File: src/rtl/uart_fifo_top.sv
// Buffered UART: TX/RX FIFOs, programmable 16x baud tick, RTS/CTS flow control,
// per-character parity/framing flags and a sticky overrun flag.
module uart_fifo_top #(
  parameter int CLK_HZ       = 100000000,
  parameter int DEFAULT_BAUD = 9600,
  parameter int TX_DEPTH     = 16,
  parameter int RX_DEPTH     = 16,
  parameter int RTS_THRESH   = 12
) (
  input  logic                        clk,
  input  logic                        rst_n,
  input  logic [15:0]                 baud_div,
  input  logic [1:0]                  data_bit_num,
  input  logic                        stop_bit_num,
  input  logic                        parity_en,
  input  logic                        parity_type,
  input  logic                        tx_wr_en,
  input  logic [7:0]                  tx_wr_data,
  output logic                        tx_full,
  output logic                        tx_empty,
  output logic [$clog2(TX_DEPTH):0]   tx_level,
  output logic                        tx_busy,
  input  logic                        rx_rd_en,
  output logic [7:0]                  rx_rd_data,
  output logic                        rx_rd_perr,
  output logic                        rx_rd_ferr,
  output logic                        rx_empty,
  output logic                        rx_full,
  output logic [$clog2(RX_DEPTH):0]   rx_level,
  output logic                        rx_overrun,
  input  logic                        clr_overrun,
  input  logic                        rx,
  input  logic                        cts_n,
  output logic                        tx,
  output logic                        rts_n
);
  localparam int TXW = $clog2(TX_DEPTH);
  localparam int RXW = $clog2(RX_DEPTH);
  localparam int DEF_DIV = CLK_HZ / (DEFAULT_BAUD * 16) - 1;
  localparam logic [TXW:0] TX_FULL_LVL = (TXW+1)'(TX_DEPTH);
  localparam logic [RXW:0] RX_FULL_LVL = (RXW+1)'(RX_DEPTH);
  localparam logic [RXW:0] RTS_LVL     = (RXW+1)'(RTS_THRESH);

  typedef enum logic [2:0] {S_IDLE, S_START, S_DATA, S_PARITY, S_STOP} state_t;

  // Baud tick; the divisor is re-sampled only at wrap so a change never shortens a period
  logic [15:0] baud_cnt_reg, div_reg;
  wire  [15:0] div_sel = (baud_div == 16'd0) ? 16'(DEF_DIV) : baud_div;
  wire         tick    = (baud_cnt_reg == div_reg);

  always_ff @(posedge clk) begin
    if (!rst_n) begin
      baud_cnt_reg <= 16'd0;
      div_reg      <= div_sel;
    end else if (tick) begin
      baud_cnt_reg <= 16'd0;
      div_reg      <= div_sel;
    end else begin
      baud_cnt_reg <= baud_cnt_reg + 16'd1;
    end
  end

  logic [1:0] cts_sync_reg, rx_sync_reg;
  logic       rx_prev_reg;
  wire        rx_s = rx_sync_reg[1];

  // TX FIFO
  logic [7:0]   tx_mem [TX_DEPTH];
  logic [TXW:0] tx_wr_ptr_reg, tx_rd_ptr_reg;
  wire          tx_push = tx_wr_en && !tx_full;
  assign tx_level = tx_wr_ptr_reg - tx_rd_ptr_reg;
  assign tx_empty = (tx_level == '0);
  assign tx_full  = (tx_level == TX_FULL_LVL);

  always_ff @(posedge clk) begin
    if (tx_push) tx_mem[tx_wr_ptr_reg[TXW-1:0]] <= tx_wr_data;
  end

  // TX framing
  state_t     tx_state_reg;
  logic [3:0] tx_tcnt_reg;
  logic [2:0] tx_bit_reg, tx_last_reg;
  logic [7:0] tx_shift_reg;
  logic       tx_par_reg, tx_pen_reg, tx_stop2_reg, tx_line_reg, tx_busy_reg;
  wire  [7:0] data_mask = 8'hff >> (2'd3 - data_bit_num);
  wire  [7:0] tx_masked = tx_mem[tx_rd_ptr_reg[TXW-1:0]] & data_mask;
  wire        tx_launch = tick && (tx_state_reg == S_IDLE) && !tx_empty && !cts_sync_reg[1];

  always_ff @(posedge clk) begin
    if (!rst_n) begin
      tx_wr_ptr_reg <= '0;
      tx_rd_ptr_reg <= '0;
      cts_sync_reg  <= 2'b11;
      tx_state_reg  <= S_IDLE;
      tx_tcnt_reg   <= 4'd0;
      tx_bit_reg    <= 3'd0;
      tx_last_reg   <= 3'd0;
      tx_shift_reg  <= 8'd0;
      tx_par_reg    <= 1'b0;
      tx_pen_reg    <= 1'b0;
      tx_stop2_reg  <= 1'b0;
      tx_line_reg   <= 1'b1;
      tx_busy_reg   <= 1'b0;
    end else begin
      cts_sync_reg <= {cts_sync_reg[0], cts_n};
      if (tx_push)   tx_wr_ptr_reg <= tx_wr_ptr_reg + 1'b1;
      if (tx_launch) tx_rd_ptr_reg <= tx_rd_ptr_reg + 1'b1;
      if (tx_launch) begin
        tx_state_reg <= S_START;
        tx_tcnt_reg  <= 4'd0;
        tx_last_reg  <= 3'd4 + {1'b0, data_bit_num};
        tx_shift_reg <= tx_masked;
        tx_par_reg   <= (^tx_masked) ^ parity_type;
        tx_pen_reg   <= parity_en;
        tx_stop2_reg <= stop_bit_num;
        tx_line_reg  <= 1'b0;
        tx_busy_reg  <= 1'b1;
      end else if (tick && tx_state_reg != S_IDLE) begin
        tx_tcnt_reg <= tx_tcnt_reg + 4'd1;
        if (tx_tcnt_reg == 4'd15) begin
          case (tx_state_reg)
            S_START: begin
              tx_state_reg <= S_DATA;
              tx_bit_reg   <= 3'd0;
              tx_line_reg  <= tx_shift_reg[0];
              tx_shift_reg <= tx_shift_reg >> 1;
            end
            S_DATA: begin
              if (tx_bit_reg != tx_last_reg) begin
                tx_bit_reg   <= tx_bit_reg + 3'd1;
                tx_line_reg  <= tx_shift_reg[0];
                tx_shift_reg <= tx_shift_reg >> 1;
              end else if (tx_pen_reg) begin
                tx_state_reg <= S_PARITY;
                tx_line_reg  <= tx_par_reg;
              end else begin
                tx_state_reg <= S_STOP;
                tx_line_reg  <= 1'b1;
                tx_bit_reg   <= 3'd0;
              end
            end
            S_PARITY: begin
              tx_state_reg <= S_STOP;
              tx_line_reg  <= 1'b1;
              tx_bit_reg   <= 3'd0;
            end
            S_STOP: begin
              if (tx_stop2_reg && tx_bit_reg == 3'd0) begin
                tx_bit_reg <= 3'd1;
              end else begin
                tx_state_reg <= S_IDLE;
                tx_busy_reg  <= 1'b0;
              end
            end
            default: tx_state_reg <= S_IDLE;
          endcase
        end
      end
    end
  end

  assign tx      = tx_line_reg;
  assign tx_busy = tx_busy_reg;

  // RX framing: sample counter restarts at each sample point, so every later sample lands mid-bit
  state_t     rx_state_reg;
  logic [3:0] rx_tcnt_reg;
  logic [2:0] rx_bit_reg, rx_last_reg;
  logic [7:0] rx_data_reg;
  logic       rx_pacc_reg, rx_pen_reg, rx_ptype_reg, rx_perr_reg, rx_push_reg;
  logic [9:0] rx_entry_reg;

  always_ff @(posedge clk) begin
    if (!rst_n) begin
      rx_sync_reg  <= 2'b11;
      rx_prev_reg  <= 1'b1;
      rx_state_reg <= S_IDLE;
      rx_tcnt_reg  <= 4'd0;
      rx_bit_reg   <= 3'd0;
      rx_last_reg  <= 3'd0;
      rx_data_reg  <= 8'd0;
      rx_pacc_reg  <= 1'b0;
      rx_pen_reg   <= 1'b0;
      rx_ptype_reg <= 1'b0;
      rx_perr_reg  <= 1'b0;
      rx_push_reg  <= 1'b0;
      rx_entry_reg <= 10'd0;
    end else begin
      rx_sync_reg <= {rx_sync_reg[0], rx};
      rx_prev_reg <= rx_s;
      rx_push_reg <= 1'b0;
      case (rx_state_reg)
        S_IDLE: begin
          if (rx_prev_reg && !rx_s) begin
            rx_state_reg <= S_START;
            rx_tcnt_reg  <= 4'd0;
            rx_last_reg  <= 3'd4 + {1'b0, data_bit_num};
            rx_pen_reg   <= parity_en;
            rx_ptype_reg <= parity_type;
            rx_data_reg  <= 8'd0;
            rx_pacc_reg  <= 1'b0;
            rx_perr_reg  <= 1'b0;
          end
        end
        S_START: begin
          if (tick) begin
            if (rx_tcnt_reg == 4'd7) begin
              rx_tcnt_reg  <= 4'd0;
              rx_bit_reg   <= 3'd0;
              rx_state_reg <= rx_s ? S_IDLE : S_DATA;
            end else begin
              rx_tcnt_reg <= rx_tcnt_reg + 4'd1;
            end
          end
        end
        default: begin
          if (tick) begin
            rx_tcnt_reg <= rx_tcnt_reg + 4'd1;
            if (rx_tcnt_reg == 4'd15) begin
              case (rx_state_reg)
                S_DATA: begin
                  rx_data_reg[rx_bit_reg] <= rx_s;
                  rx_pacc_reg <= rx_pacc_reg ^ rx_s;
                  rx_bit_reg  <= rx_bit_reg + 3'd1;
                  if (rx_bit_reg == rx_last_reg)
                    rx_state_reg <= rx_pen_reg ? S_PARITY : S_STOP;
                end
                S_PARITY: begin
                  rx_perr_reg  <= rx_s ^ rx_pacc_reg ^ rx_ptype_reg;
                  rx_state_reg <= S_STOP;
                end
                S_STOP: begin
                  rx_push_reg  <= 1'b1;
                  rx_entry_reg <= {!rx_s, rx_perr_reg, rx_data_reg};
                  rx_state_reg <= S_IDLE;
                end
                default: rx_state_reg <= S_IDLE;
              endcase
            end
          end
        end
      endcase
    end
  end

  // RX FIFO; a pop on the same cycle frees the slot a full-FIFO push needs
  logic [9:0]   rx_mem [RX_DEPTH];
  logic [RXW:0] rx_wr_ptr_reg, rx_rd_ptr_reg;
  logic         rx_overrun_reg, rts_n_reg;
  wire          rx_pop    = rx_rd_en && !rx_empty;
  wire          rx_accept = rx_push_reg && (!rx_full || rx_pop);
  wire  [9:0]   rx_head   = rx_mem[rx_rd_ptr_reg[RXW-1:0]];

  assign rx_level = rx_wr_ptr_reg - rx_rd_ptr_reg;
  assign rx_empty = (rx_level == '0);
  assign rx_full  = (rx_level == RX_FULL_LVL);

  always_ff @(posedge clk) begin
    if (rx_accept) rx_mem[rx_wr_ptr_reg[RXW-1:0]] <= rx_entry_reg;
  end

  always_ff @(posedge clk) begin
    if (!rst_n) begin
      rx_wr_ptr_reg  <= '0;
      rx_rd_ptr_reg  <= '0;
      rx_overrun_reg <= 1'b0;
      rts_n_reg      <= 1'b0;
    end else begin
      if (rx_accept) rx_wr_ptr_reg <= rx_wr_ptr_reg + 1'b1;
      if (rx_pop)    rx_rd_ptr_reg <= rx_rd_ptr_reg + 1'b1;
      if (rx_push_reg && !rx_accept) rx_overrun_reg <= 1'b1;
      else if (clr_overrun)          rx_overrun_reg <= 1'b0;
      rts_n_reg <= (rx_level >= RTS_LVL);
    end
  end

  assign rx_rd_data = rx_empty ? 8'h00 : rx_head[7:0];
  assign rx_rd_perr = rx_empty ? 1'b0  : rx_head[8];
  assign rx_rd_ferr = rx_empty ? 1'b0  : rx_head[9];
  assign rx_overrun = rx_overrun_reg;
  assign rts_n      = rts_n_reg;
endmodule

File: config.mk
export PLATFORM = asap7
export DESIGN_NAME = uart_fifo_top
export DESIGN_NICKNAME = d
export VERILOG_FILES = /design/src/rtl/uart_fifo_top.sv
export SDC_FILE = /design/constraint.sdc
export NUM_CORES = 1
export LEC_CHECK = 0
export ABC_AREA = 1
export BUFFER_PORTS_ARGS = -buffer_cell BUFx2_ASAP7_75t_R
export CORE_MARGIN = 0.5
export CORE_UTILIZATION = 55
export CORNER = TC
export DETAILED_ROUTE_END_ITERATION = 10
export GPL_TIMING_DRIVEN = 0
export PLACE_DENSITY = 0.79
export SLEW_MARGIN = 40
export SYNTH_ARGS = -nofsm -noshare
export SYNTH_HDL_FRONTEND = slang
export SYNTH_SLANG_ARGS = --single-unit
export TNS_END_PERCENT = 1
File: constraint.sdc
# times in ps, capacitances in fF
create_clock -name clk -period 630 [get_ports clk]
set_input_delay 126 -clock clk [delete_from_list [all_inputs] [get_ports clk]]
set_output_delay 126 -clock clk [all_outputs]
set_load 5 [all_outputs]
==> results of run 1 <==
==> layout by cell type, fill, tap and decap left out, types with 38 or more instances in the layout <==
master / n
AND2x2: 51
AND3x1: 79
AO21x1: 531
AOI21x1: 135
BUFx2: 195
BUFx3: 45
DFFHQNx1: 416
INVx1: 142
NAND2x1: 394
NOR2x1: 100
OA21x2: 38
OAI21x1: 171
OR3x1: 170
==> final cells by class <==
class,count,area share
repair buffers,55,0.01198
clock buffers,35,0.02928
clock inverters,8,0.003573
multi-input cells,1766,0.5084
inverters,151,0.02030
flip-flops and latches,417,0.3634
well taps,176,0.01534
plain buffers,199,0.04775
==> metrics by stage <==
| step | power [uW] | hold WS, ps | util | setup WS (ps) |
|---|---|---|---|---|
| after floorplan | 1122 | 45.68 | - | 140.8 |
| after global placement | 1168 | 45.99 | 0.5706 | 116.7 |
| after detailed placement | 1172 | 46.07 | 0.5706 | 110.4 |
| after CTS | 1772 | 39.76 | 0.5900 | 5.215 |
| after global routing | 1805 | 43.98 | 0.5901 | 8.532 |
| final | 1771 | 40.31 | 0.5901 | 33.41 |
==> cells by family after synthesis <==
group / count (synthesis) / synth area share
AND/OR/NAND/NOR: 826 / 0.2344
adder cells (fa/ha/maj): 2 / 0.001298
buffers and inverters: 350 / 0.07233
XOR/XNOR: 52 / 0.02657
AO/OA/AOI/OAI: 886 / 0.2787
flip-flops: 417 / 0.3867
==> per-layer routing <==
| metal | wire length [um] | up-vias | GRT usage |
|---|---|---|---|
| M7 | 0 | - | 0 |
| M6 | 0 | 0 | 0 |
| M5 | 124 | 0 | 0.01821 |
| M4 | 654 | 117 | 0.02229 |
| M3 | 3422 | 1276 | 0.2754 |
| M2 | 2488 | 11980 | 0.3059 |
| M1 | - | 8604 | - |
==> where the power goes <==
part	switching [uW]	internal, uW
clock network	289	335
logic	153	120
registers	32.6	841
total	475	1300
==> path summary, 6_finish.rpt <==
path / start / depth (start not counted) / to / slack, ps
worst max-delay path: rx_rd_ptr_reg[0]$_SDFFE_PN0P_ / 12 / rx_rd_data[4] / 33
worst min-delay path: cts_sync_reg[0]$_SDFF_PN1_ / 1 / cts_sync_reg[1]$_SDFF_PN1_ / 40
worst max register to register: tx_rd_ptr_reg[0]$_SDFFE_PN0P_ / 13 / tx_mem[4][2]$_DFFE_PP_ / 195
worst min register to register: cts_sync_reg[0]$_SDFF_PN1_ / 1 / cts_sync_reg[1]$_SDFF_PN1_ / 40
==> impl_metrics.yaml, run 1 <==
critical_path:
  cpMaxStageDelayCell: "DFFHQNx2"
  startpoint_type: "register"
  cpPeakStageDelay_ps: 75
  path_max_fanout: 10
  worstSetupPathType: "reg -> out"
  path_delay_family: "buffers and inverters"
  cp-end-kind: "output pin"
  worst-path-buf-inv: 5
  crit_chain: "INVx1, NAND2x2, FAx1, OAI21x1, OA21x2, XNOR2x2, INVx1, NAND2x1, INVx2, BUFx3, AOI21x1, BUFx2"
  arrival_ps: 471
  crit_top_cell: "INVx1"
  cp.required_ps: 504
timing:
  clock_skew_ps: 13.77
  fmax_mhz: 1676
  hold_violations: 0
  layout_min_cycle_time_ps: 596.6
  setup_viol: 0
  period_share: 0.9470
  setup_tns_ps: 0
  worstMarginPinSlew_ps: 128.8
  relSlewSlack: 0.5975
  rsz0062_at_grt: "false"
  slew_violations: 0
clocking:
  ctsHoldBuffers: 0
  clkSlewWorstSetupHoldPaths_ps: 17
  cts_sinks: 417
  cts_root_buffer: "BUFx8"
  cts_resized: 0
  insertion_delay_ps: 100
  cts_setup_buffers: 0
  cts_tree: "done"
  cts_buffer_depth: 3
  htree_levels: 1
  cts_made_buffers: 24
global_routing:
  grt.total_usage: 0.1287
  grt_pass1_wl_um: 10320
  grt_max_degree: 25
  grt_overflow: 0
  first_global_vias: 19920
placement:
  port_buffers: 55
  dpl-instance-area_um2: 323.6
  hpwl_um: 4986
  dp.cells: 2764
  gp_congestion: 0.5951
floorplan:
  start_util: 0.5545
  ios: 64
  die_h_um: 24.91
  die_x_um: 24.91
  coreArea_um2: 567.1
  fp.dieArea_um2: 620.6
  fp-row-count: 88
yosys:
  syn_inst: 2533
  synth.area.top_cells: "DFFHQNx1, AO21x1, NAND2x1"
  yosysSeqAreaShare: 0.3867
  synth_nets: 2571
  synth_area_leader_cell: "DFFHQNx1"
  async_flop_share: 0
  syn_area_um2: 314.5
  synth_most_common_cell: "AO21x1"
  synth_top_area_frac: 0.3867
  ys_types: 37
  synth_top_flop_cell: "DFFHQNx1"
  synthTopCellsByCount: "AO21x1, DFFHQNx1, NAND2x1"
  synth_warnings: 1
  syn_area_per_cell_um2: 0.1241
  synth_seq_cells: 417
finish:
  synthToLayoutAreaGrowth_pct: 6.417
  diodes: 0
  fin_area_um2: 334.6
  final_nets: 2652
  drive_gt1_frac: 0.1741
  fillers: 2825
  multi_input_area_um2: 170.1
  largest_reg_flops: 160
  fin_cells: 2807
  seqCellArea_um2: 121.6
drt:
  final_antenna_net_count: 0
  vias: 21980
  drt-total-wl_um: 6690
  drtPass1Iterations: 4
  dr.first_iter.drc_count: 458
  wire_per_inst_um: 2.383
  drc: 0
  viasPerCell: 7.829
job:
  cap_violations: 0
power_and_ir_drop:
  power_density_mw_per_mm2: 5293
  max-vdd-ir-drop_mv: 2.540
  p_leak_uw: 0.3332
worst_hold_path:
  hold_class: "reg -> reg"
outcome:
  outcome: "completed"
No activity file was read; power rests on OpenSTA's default activity.
==> run 2, diff against run 1 <==
Settings changed: CORE_UTILIZATION 55 to 49, PLACE_DENSITY 0.79 to 0.72.
==> run 2 against run 1 <==
Global-route usage decreased by 1.1 points. Critical path depth unchanged. Non-clock buffer count is the same. Setup slack got worse by 6.0 ps.
==> impl_metrics.yaml, run 2 (same netlist as run 1, synthesis figures left out) <==
outcome:
  outcome: "completed"
finish:
  synthToLayoutAreaGrowth_pct: 6.811
  drive_gt1_frac: 0.1737
  fillers: 3239
  multi_input_area_um2: 170.1
  fin_area_um2: 335.9
  mostFrequentLayoutCell: "AO21x1"
  final_cell_mix: "AO21x1, DFFHQNx1, NAND2x1"
  diodes: 0
  final_core_util: 0.5293
  seqCellArea_um2: 121.6
  largest_reg_flops: 160
  final_nets: 2652
  fin_cells: 2864
drt:
  wl_m3_um: 3487
  m4_length_um: 570
  drt-total-wl_um: 6887
  drc: 0
  viasPerCell: 7.631
  wire_per_inst_um: 2.405
  dr.first_iter.drc_count: 384
  drtPass1Iterations: 4
  final_antenna_net_count: 0
  vias: 21850
  wl_m2_um: 2710
timing:
  relSlewSlack: 0.5448
  slew_violations: 0
  setup_tns_ps: 0
  layout_min_cycle_time_ps: 602.6
  hold_violations: 0
  holdWs_ps: 46.22
  setup_viol: 0
  rsz0062_at_grt: "false"
  worstMarginPinSlew_ps: 145.7
  period_share: 0.9565
  clock_skew_ps: 12.42
  fmax_mhz: 1659
floorplan:
  coreArea_um2: 634.6
  start_util: 0.4955
  fp-row-count: 93
  ios: 64
  die_h_um: 26.33
  die_x_um: 26.33
  fp.dieArea_um2: 693.4
clocking:
  clkSlewWorstSetupHoldPaths_ps: 20
  cts_buffer_depth: 3
  cts_made_buffers: 24
  insertion_delay_ps: 100
  cts_sinks: 417
  cts_setup_buffers: 0
  htree_levels: 1
  cts_root_buffer: "BUFx8"
  cts_tree: "done"
power_and_ir_drop:
  swShare: 0.2670
  max-vdd-ir-drop_mv: 2.570
  power_density_mw_per_mm2: 5247
  p_comb_frac: 0.155
  p_switching_uw: 470.6
  p_int_uw: 1291
  p_leak_uw: 0.3329
  clkPwrFrac: 0.349
  seq_power_share: 0.496
critical_path:
  worstSetupPathType: "reg -> out"
  path_max_fanout: 10
  startpoint_type: "register"
  arrival_ps: 477
  cp-end-kind: "output pin"
  cp.required_ps: 504
placement:
  hpwl_um: 5094
  port_buffers: 55
  dp.cells: 2821
  dpl-instance-area_um2: 325.3
  gp_congestion: 0.6025
global_routing:
  grt_overflow: 0
  grt.total_usage: 0.1174
  grt_pass1_wl_um: 10590
  grt_max_degree: 24
  first_global_vias: 19960
job:
  cap_violations: 0
worst_hold_path:
  hold_class: "reg -> reg"
[run 2: final timing paths]
path	slack, ps	depth (start not counted)	from	endpoint
max	27	12	rx_rd_ptr_reg[0]$_SDFFE_PN0P_	rx_rd_data[4]
min	46	1	cts_sync_reg[0]$_SDFF_PN1_	cts_sync_reg[1]$_SDFF_PN1_
max reg2reg	192	13	tx_rd_ptr_reg[0]$_SDFFE_PN0P_	tx_mem[8][3]$_DFFE_PP_
min reg2reg	46	1	cts_sync_reg[0]$_SDFF_PN1_	cts_sync_reg[1]$_SDFF_PN1_
[run 2: area by class of cell]
class / instances / area share
multi-input cells: 1766 / 0.5065
flip-flops and latches: 417 / 0.3621
plain buffers: 199 / 0.04766
clock buffers: 36 / 0.02900
well taps: 233 / 0.02023
inverters: 151 / 0.02018
repair buffers: 55 / 0.01194
clock inverters: 7 / 0.002431
[run 2: power by group through the flow]
stage	clock [uW]	combinational [uW]	sequential, uW
after floorplan	0	226	896
after global placement	0	270	900
after detailed placement	0	273	901
after CTS	617	274	875
after global routing	639	285	874
final	614	274	874
[run 2: per-stage QoR]
step / setup WS, ps / power (uW)
global route: 0.4658 / 1798
finish: 27.38 / 1762
detailed placement: 109.9 / 1174
floorplan: 140.8 / 1122
CTS: 0.3778 / 1766
global placement: 114.9 / 1170
[run 2: repair_timing]
item / 4_1_cts / 5_1_grt
gates resized for setup: 0 / 3
endpoints found under the hold margin: 0 / 0
hold buffers: 0 / 0
endpoints found under the setup margin: 0 / 10
[run 2: per-layer routing]
metal	track usage	part of all wire	vias to the layer above
M2	0.2893	0.39	12030
M1	-	-	8604
M5	0.01397	0.017	2
M6	0	0	0
M7	0	0	-
M4	0.01674	0.083	102
M3	0.2478	0.51	1121
[run 2: critical path: stages (launching register included)]
cell and delay (ps):
DFFHQNx2 75, INVx1 25, NAND2x2 15, FAx1 37
OAI21x1 15, OA21x2 20, XNOR2x2 37, INVx1 13
NAND2x1 28, INVx1 29, BUFx4f 36, AOI21x1 17
BUFx2 29
